==> src/rtl/bi_bcd_seq.sv <==
// Sequential binary-to-BCD converter (double dabble), one bit per clock.
// Optional macro BI_BCD_SIGNED_EN: two's-complement input, magnitude + sign_out.
module bi_bcd_seq #(
  parameter int BIN_W  = 32,  // binary input width, at least 4
  parameter int DIGITS = 10   // BCD digits, 10**DIGITS must exceed 2**BIN_W
) (
  input  logic                  clk,
  input  logic                  rst_n,
  input  logic                  start,
  input  logic [BIN_W-1:0]      binary_in,
  output logic                  busy,
  output logic                  done,
  output logic [4*DIGITS-1:0]   bcd_out
`ifdef BI_BCD_SIGNED_EN
  ,
  output logic                  sign_out
`endif
);

  localparam logic [0:0] IDLE  = 1'b0;
  localparam logic [0:0] SHIFT = 1'b1;
  localparam int CNT_W = $clog2(BIN_W);

  logic [0:0]          state;
  logic [CNT_W-1:0]    cnt;
  logic [BIN_W-1:0]    bin_q;
  logic [BIN_W-1:0]    magnitude;
  logic [4*DIGITS-1:0] bcd_q;
  logic [4*DIGITS-1:0] bcd_adj;
  logic [4*DIGITS-1:0] bcd_step;

`ifdef BI_BCD_SIGNED_EN
  logic neg_q;
  // Negating -2**(BIN_W-1) yields 2**(BIN_W-1) read as unsigned, which is exact.
  assign magnitude = binary_in[BIN_W-1] ? ('0 - binary_in) : binary_in;
`else
  assign magnitude = binary_in;
`endif

  // NOTE: bcd_adj gets a full default before the loop so no path leaves it unassigned (no latch).
  always_comb begin
    bcd_adj = bcd_q;
    for (int i = 0; i < DIGITS; i++) begin
      if (bcd_q[4*i +: 4] >= 4'd5) begin
        bcd_adj[4*i +: 4] = bcd_q[4*i +: 4] + 4'd3;
      end
    end
  end

  // Shift the whole {bcd, bin} pair left by one: binary MSB enters BCD digit 0.
  assign bcd_step = {bcd_adj[4*DIGITS-2:0], bin_q[BIN_W-1]};

  assign busy = (state == SHIFT);

  // NOTE: all state is updated with non-blocking assignments so every register samples pre-edge values.
  always_ff @(posedge clk or negedge rst_n) begin
    if (!rst_n) begin
      state    <= IDLE;
      cnt      <= '0;
      bin_q    <= '0;
      bcd_q    <= '0;
      bcd_out  <= '0;
      done     <= 1'b0;
`ifdef BI_BCD_SIGNED_EN
      neg_q    <= 1'b0;
      sign_out <= 1'b0;
`endif
    end else begin
      done <= 1'b0;
      if (state == IDLE) begin
        if (start) begin
          bin_q <= magnitude;
          bcd_q <= '0;
          cnt   <= '0;
          state <= SHIFT;
`ifdef BI_BCD_SIGNED_EN
          neg_q <= binary_in[BIN_W-1];
`endif
        end
      end else begin
        bin_q <= bin_q << 1;
        bcd_q <= bcd_step;
        cnt   <= cnt + CNT_W'(1);
        // The last step publishes directly, so bcd_out never shows partial digits.
        if (cnt == CNT_W'(BIN_W - 1)) begin
          state    <= IDLE;
          done     <= 1'b1;
          bcd_out  <= bcd_step;
`ifdef BI_BCD_SIGNED_EN
          sign_out <= neg_q;
`endif
        end
      end
    end
  end

endmodule

==> config.mk <==
export PLATFORM = asap7
export DESIGN_NAME = bi_bcd_seq
export DESIGN_NICKNAME = d
export VERILOG_FILES = /design/src/rtl/bi_bcd_seq.sv
export SDC_FILE = /design/constraint.sdc
export NUM_CORES = 1
export LEC_CHECK = 0
export ABC_CLOCK_PERIOD_IN_PS = 270
export BUFFER_PORTS_ARGS = -buffer_cell BUFx2_ASAP7_75t_R
export CORE_MARGIN = 1.2
export CORE_UTILIZATION = 30
export CORNER = BC
export CTS_BUF_LIST = BUFx2_ASAP7_75t_R BUFx4_ASAP7_75t_R BUFx8_ASAP7_75t_R
export DETAILED_ROUTE_END_ITERATION = 8
export PLACE_DENSITY = 0.47
export SLEW_MARGIN = 20
export SYNTH_ARGS = -nofsm -noshare
export SYNTH_HDL_FRONTEND = slang
export SYNTH_SLANG_ARGS = --single-unit
==> constraint.sdc <==
# times in ps, capacitances in fF
create_clock -name clk -period 270 [get_ports clk]
set_clock_uncertainty 10 [all_clocks]
set_input_delay 27 -clock clk [delete_from_list [all_inputs] [get_ports clk]]
set_output_delay 27 -clock clk [all_outputs]
set_load 2 [all_outputs]
==> flow_summary.toml, run 1 <==
[run_status]
status = "completed"

[global_route]
grt_pass1_vias = 5947
grt-ovfl-total = 0
grt_first_pass_wirelength_um = 2970
gr-usage-all-layers_pct = 5.84
grt_max_degree = 56

[yosys]
yosysWarnings = 1
syn-mean-instance-area_um2 = 0.148
syn-instance-count = 605
yosysSeqAreaShare_pct = 50.4
ys_types = 26
async_reset_ff_share_pct = 100
synth-main-ff-cell = "DFFASRHQNx1"
netlist_area_um2 = 89.6
ys_seq_elements = 119

[timing]
relSlewSlack_pct = 50.3
worstMarginPinSlew_ps = 159
drv_slew = 0
fin_crit_ps = 244
rsz0062_at_grt = "no"
setup_violations = 0
hold_viol = 0
post-route-period-util_pct = 90.4
fmax_mhz = 4100
fin_setup_tns_ps = 0

[placed_design]
dpl-instance-area_um2 = 102
hpwl_um = 1210
port_buffers = 76
dp.cells = 895
place_congestion = 0.493

[floorplanning]
die_h_um = 19.7
dieArea_um2 = 387
rows = 63
ios = 77
start_util_pct = 30.6
die_x_um = 19.7
fp.coreArea_um2 = 293

[clock_network]
clock_latency_ps = 58
root_buffer = "BUFx4"
ctsLongestPathBuffers = 2
postCtsResizedCells = 0
cts_tree = "built"
cts_buffers = 17
ctsHtreeMaxLevel = 4
numClockSinks = 119
clkTransAtPathRegs_ps = 13

[power_and_ir_drop]
vdd_drop_max_v = 0.00630
powerDensity_nw_per_um2 = 33800
p_leak_nw = 51.8
p_total_mw = 3.76

[critical_path]
cp-end-kind = "output port"
crit_type = "reg -> out"
crit_fanout = 24
cp.arrival_ps = 207
crit_required_ps = 233
start_kind = "flip-flop"

[final_layout]
layout_commonest_cell = "BUFx2"
num_antenna_cells = 0
layout-drive-gt1-share_pct = 34.1
fin_cells = 994
area_delta_synth_final_pct = 24.2
finalNetCount = 892
most-common-layout-cells = "BUFx2, DFFASRHQNx1, TIEHIx1"
fin_area_um2 = 111

[detailed_routing]
routedWlPerCell_um = 1.82
dr_wl_m3_um = 907
wl_m4_um = 119
route.vias.total = 6316
viasPerCell = 6.35
drtIter0Drc = 174
ant_nets = 0
drc = 0
drtPass1Iterations = 4
finalWirelength_um = 1810
wl_m2_um = 744

[run]
cap_violations = 0

[worst_hold_path]
worstHoldPathType = "in -> async"
[per-layer routing]
layer | track usage (%) | share of wire, % | up-vias
M1 | - | - | 2414
M2 | 13.2 | 41 | 3603
M3 | 12.0 | 50 | 255
M4 | 2.00 | 6.6 | 44
M5 | 1.29 | 1.9 | 0
M6 | 0 | 0 | 0
M7 | 0 | 0 | -
[repair_timing]
item                      CTS  global route
hold endpoints to repair   76             0
setup buffers               0             0
hold buffers               69             0
[final cells by class]
type,instances,area (um^2)
fillers,1481,182
tie cells,119,5.21
inverters,64,2.83
clock inverters,10,0.671
multi-input cells,376,38.2
well taps,126,3.67
repair buffers,160,12.2
flip-flops and latches,119,45.1
clock buffers,20,3.32
[final timing paths]
path | start | cells after the start | endpoint | slack, ps
worst min register to register | bin_q[30] | 1 | bin_q[31] | 26
worst max register to register | cnt[0] | 5 | bcd_out[8] | 45
worst min-delay path | rst_n | 5 | bcd_out[13] | 8
min in group clk | binary_in[20] | 6 | bin_q[20] | 10
max in group asynchronous | rst_n | 5 | bin_q[24] | 168
worst max-delay path | busy | 3 | busy | 26
[where the power goes]
part	total [mW]	internal (mW)	switching, mW
registers	1.50	1.14	0.362
logic	1.66	0.866	0.794
clock network	0.597	0.330	0.268
[flip-flops by register name, summed over array words and instances (netlist names)]
register	flops
bin_q	32
bcd_out	40
cnt	5
bcd_q	40
busy	1
done	1
[metrics by stage]
| stage | hold WS (ps) | util, % | setup WS [ps] |
|---|---|---|---|
| finish | 7.95 | 38.0 | 26.0 |
| global route | 8.35 | 38.0 | 17.3 |
| CTS | 7.64 | 38.0 | 27.7 |
| detailed placement | 27.7 | 34.9 | 47.8 |
| global placement | 27.4 | 34.9 | 49.7 |
| floorplan | 0.0965 | - | 69.4 |
[worst max-delay path: stages, from the launching register on]
cell	delay, ps
DFFASRHQNx1	51
INVx2	40
BUFx3	30
BUFx2	19
[cell families after synthesis]
logic type,Yosys count,share of synthesized area [%]
XOR/XNOR,10,1.79
other,1,0.0488
flip-flops,119,50.4
AO/OA/AOI/OAI,225,27.0
AND/OR/NAND/NOR,141,13.9
buffers and inverters,109,6.92
[cells in the mapped netlist (4+ instances only)]
| library cell | instances | area (um^2) |
|---|---|---|
| OA211x2 | 41 | 4.78 |
| OR3x1 | 15 | 1.31 |
| OAI21x1 | 35 | 4.08 |
| OA21x2 | 34 | 3.47 |
| AOI21x1 | 41 | 4.78 |
| AND3x1 | 15 | 1.31 |
| NOR2x1 | 16 | 1.40 |
| BUFx2 | 40 | 2.92 |
| INVx1 | 63 | 2.76 |
| XOR2x2 | 5 | 0.802 |
| BUFx3 | 4 | 0.350 |
| DFFASRHQNx1 | 119 | 45.1 |
| AND2x2 | 15 | 1.31 |
| AO32x1 | 4 | 0.467 |
| AO21x1 | 60 | 5.25 |
| OAI22x1 | 6 | 0.875 |
| NAND2x1 | 77 | 6.74 |
| XNOR2x2 | 5 | 0.802 |
Note: power is estimated with default switching activity, not from simulation.
==> run 2: changes to the inputs <==
--- a/config.mk
+++ b/config.mk
@@ -5,14 +5,14 @@
 export SDC_FILE = /design/constraint.sdc
 export NUM_CORES = 1
 export LEC_CHECK = 0
-export ABC_CLOCK_PERIOD_IN_PS = 270
+export ABC_CLOCK_PERIOD_IN_PS = 200
 export BUFFER_PORTS_ARGS = -buffer_cell BUFx2_ASAP7_75t_R
 export CORE_MARGIN = 1.2
 export CORE_UTILIZATION = 30
 export CORNER = BC
 export CTS_BUF_LIST = BUFx2_ASAP7_75t_R BUFx4_ASAP7_75t_R BUFx8_ASAP7_75t_R
 export DETAILED_ROUTE_END_ITERATION = 8
-export PLACE_DENSITY = 0.47
+export PLACE_DENSITY = 0.49
 export SLEW_MARGIN = 20
 export SYNTH_ARGS = -nofsm -noshare
 export SYNTH_HDL_FRONTEND = slang
==> constraint.sdc (replaced) <==
# times in ps, capacitances in fF
create_clock -name clk -period 200 [get_ports clk]
set_clock_uncertainty 10 [all_clocks]
set_input_delay 20 -clock clk [delete_from_list [all_inputs] [get_ports clk]]
set_output_delay 20 -clock clk [all_outputs]
set_load 2 [all_outputs]
==> run 2 against run 1 <==
Final area grew 1.5%. Combinational power grew 42%. Routed wire length shrank 1.3%. Die area is the same. Worst setup slack lost 24 ps. Register-to-register slack lost 43 ps. Non-clock buffer count grew 16. Global-route usage shrank 0.091 points.
==> flow_summary.toml, run 2 (same netlist as run 1, synthesis figures left out) <==
[run_status]
status = "completed"

[final_layout]
layout_commonest_cell = "BUFx2"
area_delta_synth_final_pct = 26.1
fin_cells = 1008
most-common-layout-cells = "BUFx2, DFFASRHQNx1, TIEHIx1"
finalNetCount = 908
num_antenna_cells = 0
largest_registers = "bcd_out: 40 flops, bcd_q: 40 flops, bin_q: 32 flops"
layout-drive-gt1-share_pct = 35.5

[clock_network]
ctsLongestPathBuffers = 2
cts_tree = "built"
ctsHtreeMaxLevel = 4
cts_buffers = 17
clkTransAtPathRegs_ps = 12
root_buffer = "BUFx4"
clock_latency_ps = 58
numClockSinks = 119

[timing]
worstMarginPinSlew_ps = 179
rsz0062_at_grt = "yes"
drv_slew = 0
fin_crit_ps = 198
fmax_mhz = 5060
setup_violations = 0
hold_viol = 0
relSlewSlack_pct = 44.2
whs_ps = 4.26
post-route-period-util_pct = 98.8

[placed_design]
place_congestion = 0.526
hpwl_um = 1200
port_buffers = 76
dp.cells = 903

[critical_path]
slowest_delay_ps = 42
crit-reg2reg-launch = "cnt[3]"
cp_top_family = "simple AND/OR/NAND/NOR gates"
cp-end-kind = "flip-flop"
start_kind = "flip-flop"
crit_required_ps = 232
worstPathCellList = "OR4x1 -> OR3x2 -> BUFx10 -> NAND2x1 -> OA21x2"
critPathLaunch = "cnt[3]"
critPathBufInv = 1
crit_fanout = 31
slowest_stage = "DFFASRHQNx1"
r2r_cells = 5
cp-endpoint = "bcd_out[23]"
regToRegSetupSlack_ps = 2
crit_cells = 5
crit_type = "reg -> reg"
cp.arrival_ps = 230
r2r_end = "bcd_out[23]"

[global_route]
grt_pass1_vias = 6010
gr-usage-all-layers_pct = 5.75
grt-ovfl-total = 0
grt_first_pass_wirelength_um = 2940
grt_max_degree = 89

[detailed_routing]
route.vias.total = 6333
drtIter0Drc = 139
finalWirelength_um = 1780
routedWlPerCell_um = 1.77
ant_nets = 0
drtPass1Iterations = 4
drc = 0
viasPerCell = 6.28

[floorplanning]
fp.coreArea_um2 = 293
ios = 77
start_util_pct = 30.6
die_h_um = 19.7
dieArea_um2 = 387
rows = 63
die_x_um = 19.7

[power_and_ir_drop]
powerDensity_nw_per_um2 = 45700
vdd_drop_max_v = 0.0104
p_leak_nw = 54.0

[worst_hold_path]
min_path_cells = 6
worstHoldPathType = "in -> reg"

[run]
cap_violations = 0
[run 2: cell types whose count changed in the layout (fill, tap and decap cells not counted)]
| cell | before | now |
|---|---|---|
| INVx3 | 2 | 1 |
| INVx2 | 8 | 6 |
| BUFx10 | 0 | 2 |
| NAND2x1 | 77 | 74 |
| BUFx2 | 145 | 152 |
| NAND2x2 | 0 | 3 |
| BUFx3 | 10 | 19 |
| INVx4 | 2 | 0 |
| BUFx8 | 18 | 19 |
[run 2: final cells by class]
type / instances / area (um^2)
Multi-Input combinational cell: 376 / 38.4
Tap cell: 126 / 3.67
Sequential cell: 119 / 45.1
Timing Repair Buffer: 176 / 13.8
Tie cell: 119 / 5.21
Clock inverter: 5 / 0.306
Inverter: 64 / 2.83
Clock buffer: 23 / 3.65
Fill cell: 1463 / 180
[run 2: how the worst min path moves through the flow]
stage | start | slack (ps) | to
detailed placement | rst_n | 4 | bcd_q[29]
floorplan | rst_n | -7 | bcd_out[0]
finish | binary_in[7] | 4 | bin_q[7]
global placement | rst_n | 4 | bcd_q[29]
global route | binary_in[31] | 2 | bin_q[31]
CTS | binary_in[31] | 2 | bin_q[31]
[run 2: worst reg2reg max path, stage delays in order, from the launching register on]
cell         delay [ps]
DFFASRHQNx1          42
OR4x1                34
OR3x2                32
BUFx10               24
NAND2x1              24
OA21x2               17
[run 2: per-stage QoR]
step / power (mW) / cell area (um^2) / setup TNS [ps] / util [%] / setup WS [ps]
after floorplan: 3.88 / 94.8 / 0 / - / 0.888
after global placement: 4.30 / 103 / 0 / 35.2 / 6.90
after detailed placement: 4.33 / 103 / 0 / 35.2 / 5.83
after CTS: 5.18 / 113 / 0 / 38.4 / 1.33
after global routing: 5.37 / 113 / -0.274 / 38.6 / -0.258
final: 5.16 / 113 / 0 / 38.6 / 2.39
[run 2: power by group]
group	switching [mW]	internal, mW
registers	0.455	1.54
logic	1.13	1.23
clock network	0.337	0.469
total	1.92	3.24
[run 2: layer usage]
layer / up-vias / track usage [%] / routed length [um]
M1: 2444 / - / -
M2: 3572 / 13.5 / 742
M3: 283 / 11.4 / 882
M4: 34 / 2.16 / 130
M5: 0 / 1.03 / 27
M6: 0 / 0 / 0
M7: - / 0 / 0
[run 2: timing repair]
item | in CTS | in global routing
pin swaps | 0 | 1
endpoints found under the hold margin | 154 | 0
endpoints found under the setup margin | 1 | 18
setup buffers | 1 | 2
resized for setup | 0 | 5
hold buffers | 74 | 0
==> run 3: changes to the inputs <==
==> constraint.sdc (replaced) <==
# times in ps, capacitances in fF
create_clock -name clk -period 200 [get_ports clk]
set_clock_uncertainty 10 [all_clocks]
set_input_delay 20 -clock clk [delete_from_list [all_inputs] [get_ports clk]]
set_output_delay 20 -clock clk [all_outputs]
set_load 1 [all_outputs]
==> run 3 against run 2 <==
Worst setup slack improved by 0.93 ps. Via count rose by 0.58%. Routed wire length shrank 0.22%. Final area hardly changed. Core utilization hardly changed. Critical path type is now reg -> out. Largest power group unchanged.
==> flow_summary.toml, run 3 (same netlist as run 1, synthesis figures left out) <==
[global_route]
grt_pass1_vias = 6059
grt_max_degree = 57
use_m2_pct = 13.3
grt-ovfl-total = 0
gr-usage-all-layers_pct = 5.77
grt_first_pass_wirelength_um = 2940
grt.busiest_layer = "M2"
globalRoutem4Util_pct = 2.00
use_m3_pct = 11.5

[detailed_routing]
wl_m4_um = 109
routedWlPerCell_um = 1.76
dr_wl_m3_um = 874
wl_m2_um = 761
drc = 0
ant_nets = 0
drtIter0Drc = 193
viasPerCell = 6.31
route.vias.total = 6370
drtPass1Iterations = 3
finalWirelength_um = 1780

[critical_path]
critPathLaunch = "busy"
regToRegSetupSlack_ps = 5
r2r_cells = 5
crit-reg2reg-launch = "cnt[1]"
start_kind = "flip-flop"
cp_top_family = "buffers and inverters"
worstPathCellList = "INVx2 -> BUFx10 -> BUFx2"
crit_fanout = 22
cp-endpoint = "busy"
critPathBufInv = 3
slowest_delay_ps = 45
crit_type = "reg -> out"
cp.arrival_ps = 167
crit_required_ps = 170
slowest_stage = "DFFASRHQNx1"
cp-end-kind = "output port"
r2r_end = "bcd_out[31]"
crit_cells = 3

[placed_design]
dp.cells = 903
hpwl_um = 1220
port_buffers = 76
place_congestion = 0.524

[timing]
hold_viol = 0
fmax_mhz = 5080
fin_crit_ps = 197
setup_violations = 0
relSlewSlack_pct = 64.4
drv_slew = 0
rsz0062_at_grt = "no"
post-route-period-util_pct = 98.3
worstMarginPinSlew_ps = 114
fin_setup_tns_ps = 0

[run]
cap_violations = 0

[floorplanning]
start_util_pct = 30.6
die_x_um = 19.7
dieArea_um2 = 387
rows = 63
die_h_um = 19.7
fp.coreArea_um2 = 293
ios = 77

[final_layout]
finalNetCount = 906
layout_commonest_cell = "BUFx2"
layout-drive-gt1-share_pct = 35.3
final_core_util_pct = 38.6
fin_cells = 1010
area_delta_synth_final_pct = 26.2
most-common-layout-cells = "BUFx2, DFFASRHQNx1, TIEHIx1"
largest_registers = "bcd_out: 40 flops, bcd_q: 40 flops, bin_q: 32 flops"
num_antenna_cells = 0

[clock_network]
ctsLongestPathBuffers = 2
ctsHtreeMaxLevel = 4
clock_latency_ps = 57
cts_buffers = 17
root_buffer = "BUFx4"
numClockSinks = 119
clkTransAtPathRegs_ps = 12
cts_tree = "built"

[power_and_ir_drop]
vdd_drop_max_v = 0.0107
powerDensity_nw_per_um2 = 45400
p_leak_nw = 54.0

[run_status]
status = "completed"

[worst_hold_path]
worstHoldPathType = "in -> async"
## run 3: cell types whose count changed in the layout (fill, tap and decap cells not counted), sizes merged
cell and change:
BUF -2, INV +4
## run 3: worst min-delay path by stage
stage | startpoint | to | slack [ps]
final | rst_n | bcd_out[30] | 4
after global routing | binary_in[23] | bin_q[23] | 0.7
after CTS | rst_n | bcd_out[30] | 1
after detailed placement | rst_n | bcd_out[30] | 10
after global placement | rst_n | bcd_out[31] | 9
after floorplan | rst_n | bcd_out[0] | -7
## run 3: power by group
| part | switching (mW) | total (mW) | internal (mW) |
|---|---|---|---|
| clock | 0.357 | 0.850 | 0.493 |
| sequential | 0.452 | 1.99 | 1.54 |
| combinational | 1.07 | 2.29 | 1.21 |
## run 3: timing repair
action                                  CTS  global route
pin swaps                                 0             1
setup buffers                             1             1
resized for setup                         0             3
endpoints found under the setup margin    1            16
cloned                                    0             0
endpoints found under the hold margin   154             0
hold buffers                             73             0
## run 3: final cells by class
type | instances | area [um^2]
fill | 1448 | 180
multi-input combinational | 376 | 38.2
clock inverter | 9 | 0.583
tap | 126 | 3.67
clock buffer | 23 | 3.75
timing repair buffer | 174 | 13.7
sequential | 119 | 45.1
inverter | 64 | 2.83
tie | 119 | 5.21
## run 3: tightest hold or removal path: stages
cell   delay [ps]
BUFx2          10
BUFx2          11
BUFx2          12
BUFx3          11
BUFx2          11
BUFx2          18
## run 3: metrics by stage
stage	cell area, um^2	power (mW)	hold slack (ps)	setup WS (ps)
3_5_place_dp	103	4.27	9.59	4.96
3_3_place_gp	103	4.23	9.46	6.93
2_1_floorplan	94.8	3.82	-6.90	0.888
4_1_cts	113	5.16	1.38	1.50
5_1_grt	113	5.34	0.657	0.430
6_report	113	5.13	4.00	3.32
## run 3: metal layers
layer	vias up	share of wire (%)
M3	250	49
M7	-	0
M1	2444	-
M2	3639	43
M6	0	0
M5	0	1.9
M4	37	6.1
